==> src/rtl/piso_pkg.sv <==
// Shared definitions for the parallel-in / serial-out register.
// The state enum always lists PISO_PARITY. Only builds with PISO_PARITY_EN
// defined ever enter that state.
package piso_pkg;

  typedef enum logic [1:0] {
    PISO_IDLE   = 2'd0,
    PISO_SHIFT  = 2'd1,
    PISO_PARITY = 2'd2
  } piso_state_e;

endpackage

==> src/rtl/bit_counter.sv <==
// Bit position counter for the serialiser.
// It counts up from 0 and flags when the count equals TERMINAL.
// clear has priority over en.
module bit_counter #(
  parameter int TERMINAL = 7,
  parameter int CNT_W    = (TERMINAL > 0) ? $clog2(TERMINAL + 1) : 1
) (
  input  logic             clk,
  input  logic             rst_n,
  input  logic             clear,
  input  logic             en,
  output logic [CNT_W-1:0] count,
  output logic             at_term
);

  // Count register: clear restarts a frame, en advances one bit.
  always_ff @(posedge clk or negedge rst_n) begin
    // NOTE: sequential state uses non-blocking assignments, so every flop samples pre-edge values.
    if (!rst_n) begin
      count <= '0;
    end else if (clear) begin
      count <= '0;
    end else if (en) begin
      count <= count + CNT_W'(1);
    end
  end

  assign at_term = (count == CNT_W'(TERMINAL));

endmodule

==> src/rtl/piso_register.sv <==
// Parallel-in / serial-out register with a registered serial interface.
// - A word is accepted when load and ready are both high.
// - The first bit of the word appears one cycle after it is accepted.
// - shift_en=0 freezes the frame in place.
// - A load accepted on the final bit starts the next frame with no gap.
// Optional: define PISO_PARITY_EN to append an even-parity bit to each frame.
module piso_register
  import piso_pkg::*;
#(
  parameter int WIDTH     = 8,
  parameter int MSB_FIRST = 1
) (
  input  logic             clk,
  input  logic             rst_n,
  input  logic [WIDTH-1:0] data_in,
  input  logic             load,
  output logic             ready,
  input  logic             shift_en,
  output logic             ser_out,
  output logic             ser_valid,
  output logic             frame_start,
  output logic             frame_end
);

  localparam int CNT_W = $clog2(WIDTH);

  piso_state_e      state_q, state_d;
  logic [WIDTH-1:0] sreg_q, sreg_d, sreg_shift;
  logic             ser_out_d, ser_valid_d, frame_start_d, frame_end_d;
  logic [CNT_W-1:0] cnt;
  logic             cnt_last, cnt_clear, cnt_en;
  logic             final_bit, accept, advance;
`ifdef PISO_PARITY_EN
  logic             parity_q, parity_d;
`endif

  bit_counter #(
    .TERMINAL (WIDTH - 1),
    .CNT_W    (CNT_W)
  ) u_bit_counter (
    .clk     (clk),
    .rst_n   (rst_n),
    .clear   (cnt_clear),
    .en      (cnt_en),
    .count   (cnt),
    .at_term (cnt_last)
  );

  // Next-state logic: accept, advance, wrap back to the next frame, or idle.
  always_comb begin
    // NOTE: every signal assigned here gets a default first, so no path can infer a latch.
    state_d       = state_q;
    sreg_d        = sreg_q;
    ser_valid_d   = ser_valid;
    frame_start_d = frame_start;
    frame_end_d   = frame_end;
    cnt_clear     = 1'b0;
    cnt_en        = 1'b0;
`ifdef PISO_PARITY_EN
    parity_d      = parity_q;
    final_bit     = (state_q == PISO_PARITY);
`else
    final_bit     = (state_q == PISO_SHIFT) && cnt_last;
`endif
    ready      = (state_q == PISO_IDLE) || (final_bit && shift_en);
    accept     = load && ready;
    advance    = (state_q != PISO_IDLE) && shift_en;
    sreg_shift = (MSB_FIRST != 0) ? {sreg_q[WIDTH-2:0], 1'b0}
                                  : {1'b0, sreg_q[WIDTH-1:1]};

    if (accept) begin
      state_d       = PISO_SHIFT;
      sreg_d        = data_in;
      ser_valid_d   = 1'b1;
      frame_start_d = 1'b1;
      frame_end_d   = 1'b0;
      cnt_clear     = 1'b1;
`ifdef PISO_PARITY_EN
      parity_d      = ^data_in;
`endif
    end else if (advance) begin
      if (final_bit) begin
        state_d       = PISO_IDLE;
        sreg_d        = '0;
        ser_valid_d   = 1'b0;
        frame_start_d = 1'b0;
        frame_end_d   = 1'b0;
        cnt_clear     = 1'b1;
`ifdef PISO_PARITY_EN
      end else if (cnt_last) begin
        state_d       = PISO_PARITY;
        frame_start_d = 1'b0;
        frame_end_d   = 1'b1;
`endif
      end else begin
        sreg_d        = sreg_shift;
        cnt_en        = 1'b1;
        frame_start_d = 1'b0;
`ifdef PISO_PARITY_EN
        frame_end_d   = 1'b0;
`else
        frame_end_d   = (cnt == CNT_W'(WIDTH - 2));
`endif
      end
    end

    // The serial bit is always the head of the next shift register contents.
    ser_out_d = 1'b0;
    if (state_d == PISO_SHIFT) begin
      ser_out_d = (MSB_FIRST != 0) ? sreg_d[WIDTH-1] : sreg_d[0];
`ifdef PISO_PARITY_EN
    end else if (state_d == PISO_PARITY) begin
      ser_out_d = parity_q;
`endif
    end
  end

  // State, shift register and every serial-side output are flops.
  always_ff @(posedge clk or negedge rst_n) begin
    // NOTE: the shift register is reset with the control state, so an aborted frame cannot leak bits.
    if (!rst_n) begin
      state_q     <= PISO_IDLE;
      sreg_q      <= '0;
      ser_out     <= 1'b0;
      ser_valid   <= 1'b0;
      frame_start <= 1'b0;
      frame_end   <= 1'b0;
`ifdef PISO_PARITY_EN
      parity_q    <= 1'b0;
`endif
    end else begin
      state_q     <= state_d;
      sreg_q      <= sreg_d;
      ser_out     <= ser_out_d;
      ser_valid   <= ser_valid_d;
      frame_start <= frame_start_d;
      frame_end   <= frame_end_d;
`ifdef PISO_PARITY_EN
      parity_q    <= parity_d;
`endif
    end
  end

endmodule

==> config.mk <==
export PLATFORM = ihp-sg13g2
export DESIGN_NAME = piso_register
export DESIGN_NICKNAME = d
export VERILOG_FILES = /design/src/rtl/piso_pkg.sv /design/src/rtl/bit_counter.sv /design/src/rtl/piso_register.sv
export SDC_FILE = /design/constraint.sdc
export NUM_CORES = 1
export LEC_CHECK = 0
export BUFFER_PORTS_ARGS = -buffer_cell sg13g2_buf_2
export CORE_AREA = 18 18 81 84
export CTS_CLUSTER_SIZE = 5
export DETAILED_ROUTE_END_ITERATION = 16
export DIE_AREA = 0 0 99 102
export PLACE_DENSITY = 0.6
export SLEW_MARGIN = 5
export SYNTH_ARGS = -nofsm -noshare
export SYNTH_HDL_FRONTEND = slang
export SYNTH_SLANG_ARGS = --single-unit
==> constraint.sdc <==
create_clock -name clk -period 1.4 [get_ports clk]
set_input_delay 0.14 -clock clk [delete_from_list [all_inputs] [get_ports clk]]
set_output_delay 0.14 -clock clk [all_outputs]
set_load 0.005 [all_outputs]
-- After elaboration in Yosys (flattened, before gate mapping)
Index checks and enable logic that the tools add are counted.
- output and inout bits: 5
- word-level logic and storage cells: 47
- input bits: 12
- bits in registers: 17
- reduce and logical (&&, ||, !) cells: 11
- add/sub/neg operators: 1
- eq/ne operators: 4
- muxes and demuxes: 23
- operators with widths (operator ; count):
    8-bit two-way mux ; 3
    1-bit two-way mux ; 15
    2-bit nonzero test ; 4
    3-bit == test, second input constant ; 2
    2-bit two-way mux ; 3
    3-bit two-way mux ; 2
    2-bit by 1-bit == test with 1-bit output, second input constant ; 2
    1-bit logical AND ; 4
    3-bit by 1-bit adder with 3-bit output, second input constant ; 1
    2-bit zero test ; 1
    2-bit AND reduction ; 1
    1-bit logical OR ; 1

-- Longest topological paths before layout
Gate-level depths: netlist (run 1).
- depth in word-level cells: 8
- mapped depth: 5
- gate-level depth less buffers: 4

-- Hierarchy
Synthesis (run 1) repeated with hierarchy kept, for this count alone.
- cells, all modules: 71
- area total of the unflattened synthesis: 1291.6 µm²
- by module, submodules not included (module ; sequential area each (µm²) ; cells an instance ; times used ; area each (µm²)):
    piso_register ; 636.9 ; 59 ; 1 ; 1050.3
    bit_counter ; 147.0 ; 12 ; 1 ; 241.3

-- Least setup slack after synthesis (run 1)
Ideal clock, no wire load.
- path type: register to register
- start: register u_bit_counter.count[0]
- end: register sreg_q[0]
- data arrival time: 730 ps
- period minus slack after synthesis: 846 ps
- required time: 1283 ps
- buffers on the path: 0
- slack: 554 ps
- library setup time: 117 ps
- cell stages (with the launch flop): 5
- path through: dfrbpq_1 -> nand4_1 -> a21oi_2 -> a22oi_1 -> inv_1
- longest elaborated chain between the ends: 6
- elaborated cells between the ends (all ways): 7
- classes of those cells: 1 x eq/ne; 1 x mux; 5 x reduce/logical
- ends and longest elaborated chain (element ; RTL line ; text):
    from (decl) ; bit_counter.sv:12 ; output logic [CNT_W-1:0] count,
    from (signal assigned) ; bit_counter.sv:24 ; count <= count + CNT_W'(1);
    3-bit == test * ; bit_counter.sv:28 ; assign at_term = (count == CNT_W'(TERMINAL));
    1-bit logical AND * ; piso_register.sv:63 ; final_bit = (state_q == PISO_SHIFT) && cnt_last;
    1-bit logical AND * ; piso_register.sv:65 ; ready = (state_q == PISO_IDLE) || (final_bit && shift_en);
    1-bit logical OR * ; piso_register.sv:65 ;
    1-bit logical AND * ; piso_register.sv:66 ; accept = load && ready;
    8-bit two-way mux / 2-bit nonzero test (equally long branches) ; - ;
    to (signal assigned) ; piso_register.sv:133 ; sreg_q <= sreg_d;
    to (decl) ; piso_register.sv:28 ; logic [WIDTH-1:0] sreg_q, sreg_d, sreg_shift;
Mark *: on every way between the ends. The rest lies on a longest branch, timed or not.
A chain may end at the register's enable or synchronous reset.

-- Worst setup path after layout (run 1)
- start: register u_bit_counter.count[0]
- end: output port ready
- longest elaborated chain between the ends: 4
- ends and longest elaborated chain (element ; RTL line ; text):
    3-bit == test ; bit_counter.sv:28 ;
    1-bit logical AND ; piso_register.sv:63 ;
    1-bit logical AND ; piso_register.sv:65 ;
    1-bit logical OR ; piso_register.sv:65 ;
    to (decl) ; piso_register.sv:17 ; output logic ready,
Every way passes these cells.

==> load_flow_metrics.sql, run 1 <==
INSERT INTO impl_metrics (metric_group, metric, value, unit) VALUES
('clock_network', 'cts_root_buf', 'sg13g2_buf_2', ''),
('timing', 'max_freq', '927', 'MHz'),
('routing', 'avgViaCountPerCell', '5.68', ''),
('worst_setup_path', 'path_class', 'flop to primary output', ''),
('yosys', 'synth_simple_gate_area_share', '16.5', '%'),
('timing', 'setup-tns-final', '0', 'ps'),
('timing', 'timing.final.crit_period', '1080', 'ps'),
('power_and_ir_drop', 'total_leakage_power', '160', 'nW'),
('timing', 'finClkSkew', '3.58', 'ps'),
('routing', 'metal3_routed_wl', '857', 'µm'),
('cells_and_area', 'layout.cell_area.non_filler', '1530', 'µm²'),
('yosys', 'synthCells', '76', ''),
('yosys', 'syn-cell-area', '1340', 'µm²'),
('timing', 'slew-limit-headroom', '90.8', '%'),
('yosys', 'synth.avg_cell_area', '17.6', 'µm²'),
('place', 'io_buffers', '16', ''),
('global_route', 'grt_antenna_before_repair', '0', ''),
('yosys', 'syn-num-nets', '88', ''),
('die', 'placement_rows', '17', ''),
('power_and_ir_drop', 'fin_total_pwr', '1.36', 'mW'),
('routing', 'sum_of_routed_wire_length_over_all_layers', '2.09', 'mm'),
('routing', 'drtAntennaViolNets', '0', ''),
('place', 'detailedPlacementHpwl', '1.62', 'mm'),
('die', 'fp.dieW', '99', 'µm'),
('routing', 'number_of_design_rule_violations_left_by_the_first_detailed_router_iteration', '38', ''),
('global_route', 'grt_max_degree', '9', ''),
('clock_network', 'clock_latency', '180', 'ps'),
('routing', 'drt_drc_violations_left', '0', ''),
('timing', 'grt_setup_unrepaired', 'no', ''),
('place', 'globalplace.congestion', '0.471', ''),
('timing', 'hold_vio_cnt_final', '0', ''),
('yosys', 'synth.area.top_cells', 'sg13g2_dfrbpq_1 59%, sg13g2_a22oi_1 11%, sg13g2_nand2_1 11%', ''),
('clock_network', 'numCtsBuffers', '5', ''),
('timing', 'setup_violations', '0', ''),
('worst_setup_path', 'worst_ep_required_time', '1260', 'ps'),
('timing', 'post-route-period-util', '77.0', '%'),
('routing', 'detailroute.wirelength.metal4', '20', 'µm'),
('worst_setup_path', 'cp-start-kind', 'flop', ''),
('routing', 'route.vias.total', '562', ''),
('cells_and_area', 'nNetsFinal', '113', ''),
('timing', 'drv_fanout', '0', ''),
('min_path', 'worst_hold_class', 'primary input to flop', ''),
('yosys', 'multiplexer_share_of_the_synthesized_area', '0', '%'),
('yosys', 'synth_seq_cells', '16', ''),
('worst_setup_path', 'crit_path_max_incr_delay', '260', 'ps'),
('clock_network', 'path_clk_slew', '50', 'ps'),
('run', 'cap_viol_max_count', '0', ''),
('die', 'die_footprint', '10100', 'µm²'),
('die', 'design.portCount', '17', ''),
('timing', 'final-max-slew-violation-count', '0', ''),
('cells_and_area', 'antennaDiodeCount', '0', ''),
('place', 'dpl.cell_count', '94', ''),
('worst_setup_path', 'crit_path_end_kind', 'primary output', ''),
('clock_network', 'cts_post_setup_buffers_inserted', '0', ''),
('clock_network', 'cts_hold_buffers', '0', ''),
('worst_setup_path', 'critical_path_arrival', '940', 'ps'),
('yosys', 'main_combinational_cell_family_by_area_after_synthesis', 'simple AND/OR/NAND/NOR gates', ''),
('outcome', 'outcome', 'complete, no violations', ''),
('clock_network', 'post_cts.resized_instances', '0', ''),
('clock_network', 'tritoncts', 'built', ''),
('worst_setup_path', 'timing.critical_path.slowest_stage_cell', 'sg13g2_dfrbpq_1', ''),
('global_route', 'grt_usage', '3.19', '%'),
('power_and_ir_drop', 'worst_ir_drop_vdd', '3.84', 'mV'),
('die', 'initial_utilization', '33.4', '%'),
('routing', 'routedWlPerCell', '21.1', 'µm'),
('clock_network', 'ctsLongestPathBuffers', '2', ''),
('routing', 'drtPass1Iterations', '4', ''),
('yosys', 'synth_xor_xnor_area_share', '3.25', '%'),
('clock_network', 'clock_sink_count', '16', ''),
('global_route', 'number_of_global_route_vias_before_repair', '597', ''),
('place', 'placedInstanceArea', '1480', 'µm²');
==> cell type report <==
class,instances,area (µm²)
Timing Repair Buffer,21,181
Multi-Input combinational cell,50,477
Sequential cell,16,784
Inverter,7,38.1
Clock buffer,5,45.4
Fill cell,266,2480
==> cells in the mapped netlist, drive strengths merged <==
cell type	instances
a21o	1
a21oi	2
a22oi	14
and3	1
buf	3
dfrbpq	16
inv	7
nand2	20
nand2b	2
nand3	2
nand4	1
nor2	1
nor2b	1
o21ai	2
xnor2	2
xor2	1
==> flip-flops by register name (all words and copies together), names as in the netlist <==
register	cells
sreg_q	8
u_bit_counter.count	3
frame_end	1
frame_start	1
ser_out	1
ser_valid	1
state_q	1
==> cell usage in the layout, fill, tap and decap left out, types with 2 or more instances in the layout <==
cell	n
sg13g2_buf_2	21
sg13g2_nand2_1	20
sg13g2_dfrbpq_1	16
sg13g2_a22oi_1	14
sg13g2_inv_1	7
sg13g2_buf_1	5
sg13g2_a21oi_2	2
sg13g2_nand3_1	2
sg13g2_nand2b_1	2
sg13g2_o21ai_1	2
sg13g2_xnor2_1	2
==> path summary, 6_finish.rpt <==
path / startpoint / to
worst min register to register: frame_start / frame_start
worst max-delay path: u_bit_counter.count[0] / ready
min in group asynchronous: rst_n / sreg_q[4]
max in group asynchronous: rst_n / u_bit_counter.count[1]
worst max register to register: u_bit_counter.count[0] / sreg_q[4]
worst min-delay path: data_in[2] / sreg_q[2]
==> metrics by stage <==
stage | util, % | setup WS [ps]
after floorplan | - | 554
after global placement | 36.9 | 413
after detailed placement | 36.9 | 371
after CTS | 38.1 | 319
after global routing | 38.1 | 192
final | 38.1 | 321
==> power by group <==
part           switching, mW  internal (mW)
Clock                 0.0929         0.0704
Sequential            0.0777          0.845
Combinational          0.132          0.137
Total                  0.303           1.05
==> cell families after synthesis <==
group / after synthesis
flip-flops: 16
AND/OR/NAND/NOR: 28
AO/OA/AOI/OAI: 19
XOR/XNOR: 3
buffers and inverters: 10
==> per-layer routing <==
| layer | vias to the layer above | part of all wire, % | track usage, % |
|---|---|---|---|
| Metal5 | - | 0 | 0 |
| Metal4 | 0 | 0.96 | 0 |
| Metal3 | 6 | 41 | 4.76 |
| Metal2 | 237 | 58 | 8.37 |
| Metal1 | 319 | - | - |
==> critical path, delay by kind of cell (launching register included) <==
kind | cells | cell delay [ps]
flops | 1 | 260
simple gates | 2 | 400
buf+inv | 1 | 110
No activity file was read; power rests on OpenSTA's default activity.
==> run 2: changes to the inputs <==
Settings changed: PLACE_DENSITY 0.6 to 0.62.
Clock period 1.4 ns to 0.9 ns, I/O delays scaled along.
==> run 2 against run 1 <==
Clock skew rose by 3.2 ps; first-iteration DRC count shrank 5.3%; critical path depth grew 1; die area is the same; worst hold slack lost 47 ps; count of clock-buffer cells in the layout unchanged; setup slack got worse by 260 ps; via count up 14%; critical endpoint unchanged; largest cell class unchanged; largest power group unchanged.
==> load_flow_metrics.sql, run 2 (synthesized netlist as in run 1, its figures left out) <==
INSERT INTO impl_metrics (metric_group, metric, value, unit) VALUES
('timing', 'timing.final.crit_period', '836', 'ps'),
('global_route', 'grt_usage', '3.34', '%'),
('timing', 'hold_vio_cnt_final', '0', ''),
('cells_and_area', 'n_fill_cell', '257', ''),
('global_route', 'grt_max_degree', '9', ''),
('routing', 'metal3_routed_wl', '907', 'µm'),
('clock_network', 'htree_levels', '2', ''),
('worst_setup_path', 'cp-start-kind', 'flop', ''),
('routing', 'route.vias.total', '638', ''),
('clock_network', 'numCtsBuffers', '5', ''),
('worst_setup_path', 'cp_common_cell', 'sg13g2_buf_2', ''),
('routing', 'drtAntennaViolNets', '0', ''),
('timing', 'postLayoutSetupSlackWorst', '63.7', 'ps'),
('routing', 'detailroute.wirelength.metal4', '18', 'µm'),
('place', 'io_buffers', '16', ''),
('cells_and_area', 'reg.largest.list', 'sreg_q x8, u_bit_counter.count x3', ''),
('power_and_ir_drop', 'worst_ir_drop_vdd', '7.13', 'mV'),
('cells_and_area', 'antennaDiodeCount', '0', ''),
('timing', 'finClkSkew', '6.81', 'ps'),
('power_and_ir_drop', 'p_sw', '0.506', 'mW'),
('outcome', 'outcome', 'complete, no violations', ''),
('min_path', 'hold_path_depth', '3', ''),
('worst_setup_path', 'crit_chain', 'nand4_1 -> buf_2 -> nand2_2 -> buf_2', ''),
('timing', 'grt_setup_unrepaired', 'yes', ''),
('clock_network', 'clock_latency', '170', 'ps'),
('die', 'tap-cell-count', '0', ''),
('timing', 'post-route-period-util', '92.9', '%'),
('global_route', 'grt_antenna_before_repair', '0', ''),
('power_and_ir_drop', 'powerDensity', '1340', 'nW/µm²'),
('place', 'place_ws', '87.1', 'ps'),
('cells_and_area', 'largest_register_ffs', '8', ''),
('global_route', 'first_pass_grt_wire_length', '3.69', 'mm'),
('power_and_ir_drop', 'fin_total_pwr', '2.21', 'mW'),
('cells_and_area', 'leading_cell_type_in_the_layout_fill_and_taps_excluded', 'sg13g2_buf_2', ''),
('die', 'design.portCount', '17', ''),
('timing', 'final-max-slew-violation-count', '0', ''),
('die', 'die_footprint', '10100', 'µm²'),
('cells_and_area', 'register_with_the_highest_flop_count', 'sreg_q', ''),
('routing', 'number_of_design_rule_violations_left_by_the_first_detailed_router_iteration', '36', ''),
('cells_and_area', 'final_layout_size_suffix_gt1_share', '26.8', '%'),
('cells_and_area', 'nNetsFinal', '126', ''),
('run', 'cap_viol_max_count', '0', ''),
('clock_network', 'cts_root_buf', 'sg13g2_buf_2', ''),
('power_and_ir_drop', 'clock_power_share', '11.5', '%'),
('cells_and_area', 'syn_to_final_growth', '23.3', '%'),
('routing', 'routedWlPerCell', '20.5', 'µm'),
('clock_network', 'tritoncts', 'built', ''),
('power_and_ir_drop', 'power.combinational.fraction', '24.6', '%'),
('die', 'die_h', '102', 'µm'),
('clock_network', 'path_clk_slew', '50', 'ps'),
('place', 'detailedPlacementHpwl', '1.74', 'mm'),
('power_and_ir_drop', 'switching_share', '22.9', '%'),
('place', 'dpl.cell_count', '99', ''),
('routing', 'avgViaCountPerCell', '5.70', ''),
('cells_and_area', 'mostFrequentLayoutCells', '23 x sg13g2_buf_2, 18 x sg13g2_nand2_1, 15 x sg13g2_buf_1, 14 x sg13g2_a22oi_1, 14 x sg13g2_dfrbpq_1', ''),
('timing', 'worstMarginPinSlew', '155', 'ps'),
('clock_network', 'ctsLongestPathBuffers', '2', ''),
('timing', 'slew-limit-headroom', '93.8', '%'),
('timing', 'drv_fanout', '0', ''),
('die', 'fp.dieW', '99', 'µm'),
('routing', 'drtPass1Iterations', '4', ''),
('worst_setup_path', 'worst_ep_required_time', '810', 'ps'),
('cells_and_area', 'final_cell_count_no_fill', '112', ''),
('global_route', 'groute.layer.metal2.usage', '9.17', '%'),
('routing', 'drt_drc_violations_left', '0', ''),
('global_route', 'grt.overflow.total', '0', ''),
('worst_setup_path', 'worst_r2r_path_depth', '6', ''),
('timing', 'setup_violations', '0', ''),
('power_and_ir_drop', 'seqPwrFrac', '63.9', '%'),
('die', 'placement_rows', '17', ''),
('global_route', 'number_of_global_route_vias_before_repair', '619', ''),
('worst_setup_path', 'path_class', 'flop to primary output', ''),
('worst_setup_path', 'crit_path_max_incr_delay', '200', 'ps'),
('power_and_ir_drop', 'total_leakage_power', '153', 'nW'),
('die', 'core_area', '4010', 'µm²'),
('routing', 'sum_of_routed_wire_length_over_all_layers', '2.29', 'mm'),
('routing', 'metal2Wirelength', '1.37', 'mm'),
('place', 'globalplace.congestion', '0.458', ''),
('worst_setup_path', 'crit_path_end_kind', 'primary output', ''),
('global_route', 'groute.layer.metal4.usage', '0', '%'),
('clock_network', 'clock_sink_count', '16', ''),
('timing', 'max_freq', '1200', 'MHz'),
('worst_setup_path', 'critical_path_arrival', '750', 'ps'),
('timing', 'setup-tns-final', '0', 'ps'),
('power_and_ir_drop', 'internal_power', '1.70', 'mW'),
('die', 'initial_utilization', '33.4', '%'),
('worst_setup_path', 'timing.critical_path.slowest_stage_cell', 'sg13g2_dfrbpq_2', ''),
('global_route', 'grt_busiest_layer', 'Metal2', ''),
('cells_and_area', 'final_core_util', '41.2', '%'),
('worst_setup_path', 'worstPathMaxFanout', '3', ''),
('global_route', 'metal3_layer_usage_reported_by_global_route', '4.65', '%'),
('min_path', 'worst_hold_class', 'primary input to flop', '');
[run 2: final cells by class]
type,instances,area (µm²),area share (%)
timing repair buffer,34,296,17.9
multi-input combinational,50,484,29.3
clock buffer,5,45.4,2.75
sequential,16,787,47.7
inverter,7,38.1,2.31
[run 2: through the flow]
stage | area (µm²) | hold WS, ps
finish | 1650 | 70.4
global route | 1650 | 60.0
CTS | 1590 | 63.1
detailed placement | 1530 | 251
global placement | 1530 | 247
floorplan | 1340 | 184
[run 2: power by group through the flow]
| stage | Clock [mW] | Combinational [mW] | Sequential [mW] |
|---|---|---|---|
| after floorplan | 0 | 0.299 | 1.42 |
| after global placement | 0 | 0.505 | 1.41 |
| after detailed placement | 0 | 0.511 | 1.41 |
| after CTS | 0.268 | 0.516 | 1.40 |
| after global routing | 0.299 | 0.625 | 1.43 |
| final | 0.253 | 0.543 | 1.41 |
[run 2: worst max-delay path: cells and delay by family, from the launching register on]
family,cells,cell delay (ps)
and+or+nand+nor,2,180
DFF,1,200
buffers and inverters,2,200
[run 2: path summary, 6_finish.rpt]
kind                                         from     endpoint  slack [ps]
max reg2reg                u_bit_counter.count[2]    sreg_q[0]          80
min in group asynchronous                   rst_n    sreg_q[4]         120
min reg2reg                           frame_start  frame_start         310
max in group asynchronous                   rst_n      ser_out         580
max                        u_bit_counter.count[2]        ready          60
min                                    data_in[3]    sreg_q[3]          70
[run 2: per-layer routing]
layer / share of wire, % / vias to the layer above
Metal5: 0 / -
Metal4: 0.79 / 0
Metal3: 40 / 5
Metal2: 60 / 288
Metal1: - / 345
[run 2: timing repair]
item | in CTS | in global routing
setup endpoints to repair | 1 | 9
hold buffers | 0 | 0
pin swaps | 1 | 2
setup buffers | 1 | 7
resized for setup | 0 | 5
==> run 3: changes to the inputs <==
Settings changed: ABC_CLOCK_PERIOD_IN_PS set to 900, CORE_AREA 18 18 81 84 to 25 25 88 91, DIE_AREA 0 0 99 102 to 0 0 113 116, REMOVE_ABC_BUFFERS set to 1.
==> run 3 against run 2 <==
Fmax fell by 3.3%; count of clock-buffer cells in the layout unchanged; largest cell class unchanged; utilization up 0.68 points; clock power grew 2%; setup slack got worse by 28 ps; non-clock buffer count increased by 4; power increased by 1.9%; clock skew is 5.6 ps lower; register-to-register slack worse by 30 ps; die area increased by 30%; first-iteration DRC count grew 8.3%; global-route usage shrank 0.34 points.
==> load_flow_metrics.sql, run 3 (synthesized netlist as in run 1, its figures left out) <==
INSERT INTO impl_metrics (metric_group, metric, value, unit) VALUES
('power_and_ir_drop', 'fin_total_pwr', '2.25', 'mW'),
('routing', 'drtPass1Iterations', '4', ''),
('routing', 'route.vias.total', '636', ''),
('timing', 'slew-limit-headroom', '90.7', '%'),
('power_and_ir_drop', 'worst_ir_drop_vdd', '9.23', 'mV'),
('outcome', 'outcome', 'complete, no violations', ''),
('min_path', 'worst_hold_class', 'primary input to flop', ''),
('run', 'cap_viol_max_count', '0', ''),
('cells_and_area', 'mostFrequentLayoutCells', '26 x sg13g2_buf_2, 17 x sg13g2_buf_1, 16 x sg13g2_nand2_1, 14 x sg13g2_a22oi_1, 13 x sg13g2_dfrbpq_1', ''),
('routing', 'drtAntennaViolNets', '0', ''),
('cells_and_area', 'final_cell_count_no_fill', '116', ''),
('clock_network', 'cts_root_buf', 'sg13g2_buf_2', ''),
('place', 'dpl.cell_count', '101', ''),
('cells_and_area', 'syn_to_final_growth', '25.3', '%'),
('power_and_ir_drop', 'power.combinational.fraction', '25.8', '%'),
('worst_setup_path', 'path_class', 'flop to primary output', ''),
('cells_and_area', 'reg.largest.list', 'sreg_q x8, u_bit_counter.count x3', ''),
('die', 'placement_rows', '17', ''),
('cells_and_area', 'leading_cell_type_in_the_layout_fill_and_taps_excluded', 'sg13g2_buf_2', ''),
('timing', 'grt_setup_unrepaired', 'yes', ''),
('timing', 'hold_vio_cnt_final', '0', ''),
('timing', 'setup_violations', '0', ''),
('power_and_ir_drop', 'p_sw', '0.526', 'mW'),
('clock_network', 'numCtsBuffers', '5', ''),
('clock_network', 'clock_latency', '180', 'ps'),
('clock_network', 'path_clk_slew', '50', 'ps'),
('die', 'tap-cell-count', '0', ''),
('worst_setup_path', 'crit_start', 'u_bit_counter.count[1]', ''),
('cells_and_area', 'register_with_the_highest_flop_count', 'sreg_q', ''),
('clock_network', 'tritoncts', 'built', ''),
('cells_and_area', 'final_core_util', '41.9', '%'),
('worst_setup_path', 'worst_ep_required_time', '810', 'ps'),
('timing', 'timing.final.crit_period', '864', 'ps'),
('global_route', 'grt_usage', '3.00', '%'),
('timing', 'final-max-slew-violation-count', '0', ''),
('global_route', 'grt_max_degree', '9', ''),
('cells_and_area', 'final_layout_size_suffix_gt1_share', '31.0', '%'),
('worst_setup_path', 'reg2reg_from', 'u_bit_counter.count[1]', ''),
('cells_and_area', 'largest_register_ffs', '8', ''),
('routing', 'avgViaCountPerCell', '5.48', ''),
('clock_network', 'htree_levels', '2', ''),
('worst_setup_path', 'critical_path_arrival', '770', 'ps'),
('timing', 'drv_fanout', '0', ''),
('routing', 'sum_of_routed_wire_length_over_all_layers', '2.59', 'mm'),
('timing', 'post-route-period-util', '96.1', '%'),
('routing', 'number_of_design_rule_violations_left_by_the_first_detailed_router_iteration', '39', ''),
('die', 'design.portCount', '17', ''),
('die', 'core_area', '4010', 'µm²'),
('cells_and_area', 'nNetsFinal', '130', ''),
('global_route', 'grt.overflow.total', '0', ''),
('power_and_ir_drop', 'seqPwrFrac', '62.6', '%'),
('cells_and_area', 'antennaDiodeCount', '0', ''),
('power_and_ir_drop', 'total_leakage_power', '150', 'nW'),
('power_and_ir_drop', 'clock_power_share', '11.5', '%'),
('global_route', 'grt_antenna_before_repair', '0', ''),
('die', 'fp.dieW', '113', 'µm'),
('power_and_ir_drop', 'powerDensity', '1340', 'nW/µm²'),
('place', 'io_buffers', '16', ''),
('clock_network', 'ctsLongestPathBuffers', '2', ''),
('timing', 'finClkSkew', '1.24', 'ps'),
('place', 'detailedPlacementHpwl', '1.97', 'mm'),
('min_path', 'worst_hold_startpoint', 'data_in[2]', ''),
('die', 'initial_utilization', '33.4', '%'),
('routing', 'drt_drc_violations_left', '0', ''),
('die', 'die_footprint', '13100', 'µm²'),
('timing', 'worstMarginPinSlew', '233', 'ps'),
('global_route', 'number_of_global_route_vias_before_repair', '701', ''),
('power_and_ir_drop', 'switching_share', '23.4', '%'),
('global_route', 'first_pass_grt_wire_length', '4.14', 'mm'),
('place', 'globalplace.congestion', '0.478', ''),
('worst_setup_path', 'cp-start-kind', 'flop', ''),
('worst_setup_path', 'worstPathMaxFanout', '4', ''),
('routing', 'routedWlPerCell', '22.3', 'µm'),
('power_and_ir_drop', 'internal_power', '1.72', 'mW'),
('worst_setup_path', 'crit_path_end_kind', 'primary output', ''),
('clock_network', 'clock_sink_count', '16', ''),
('timing', 'max_freq', '1160', 'MHz'),
('die', 'die_h', '116', 'µm');
## run 3: cell types whose count changed in the layout (fill, tap and decap cells not counted), moves of 2 or more
cell	before	now
sg13g2_buf_1	15	17
sg13g2_buf_2	23	26
sg13g2_nand2_1	18	16
sg13g2_nand2_2	2	4
## run 3: routing by layer
metal,vias to the layer above,routed length [µm],global-route usage [%]
Metal1,353,-,-
Metal2,275,1410,7.52
Metal3,8,1160,4.73
Metal4,0,23,0
Metal5,-,0,0
## run 3: per-stage QoR
step           hold slack [ps]  setup TNS (ps)  worst slack [ps]  cell area, µm²
6_report                  61.4               0              35.5            1680
5_1_grt                   44.6            -262             -43.8            1680
4_1_cts                   53.1               0              9.07            1600
3_5_place_dp               252               0              75.9            1530
3_3_place_gp               252               0              70.1            1530
2_1_floorplan              184               0              53.7            1300
## run 3: path summary, 6_finish.rpt
kind | to | slack, ps | depth (start not counted)
max in group asynchronous | ser_out | 540 | 2
min | sreg_q[2] | 60 | 3
max | ready | 40 | 4
min in group asynchronous | sreg_q[0] | 320 | 2
max reg2reg | sreg_q[0] | 50 | 6
min reg2reg | frame_start | 320 | 1
## run 3: area by class of cell
class	count	area, µm²
clock buffers	5	45.4
fillers	265	2330
inverters	7	38.1
multi-input cells	50	492
flip-flops and latches	16	789
repair buffers	38	314
## run 3: timing repair
action | 4_1_cts | 5_1_grt
pin swaps | 1 | 3
hold buffers | 0 | 0
setup endpoints to repair | 1 | 12
hold endpoints to repair | 0 | 0
setup buffers | 3 | 8
resized for setup | 2 | 10
## run 3: power by group through the flow
stage	clock (mW)	combinational, mW	sequential [mW]
final	0.259	0.581	1.41
after global routing	0.295	0.662	1.43
after CTS	0.268	0.534	1.40
after detailed placement	0	0.513	1.41
after global placement	0	0.496	1.41
after floorplan	0	0.276	1.43
## run 3: worst max-delay path: stages, from the launching register on
cell	delay [ps]
sg13g2_dfrbpq_2	200
sg13g2_nand4_1	150
sg13g2_buf_2	120
sg13g2_nand2_2	50
sg13g2_buf_2	80
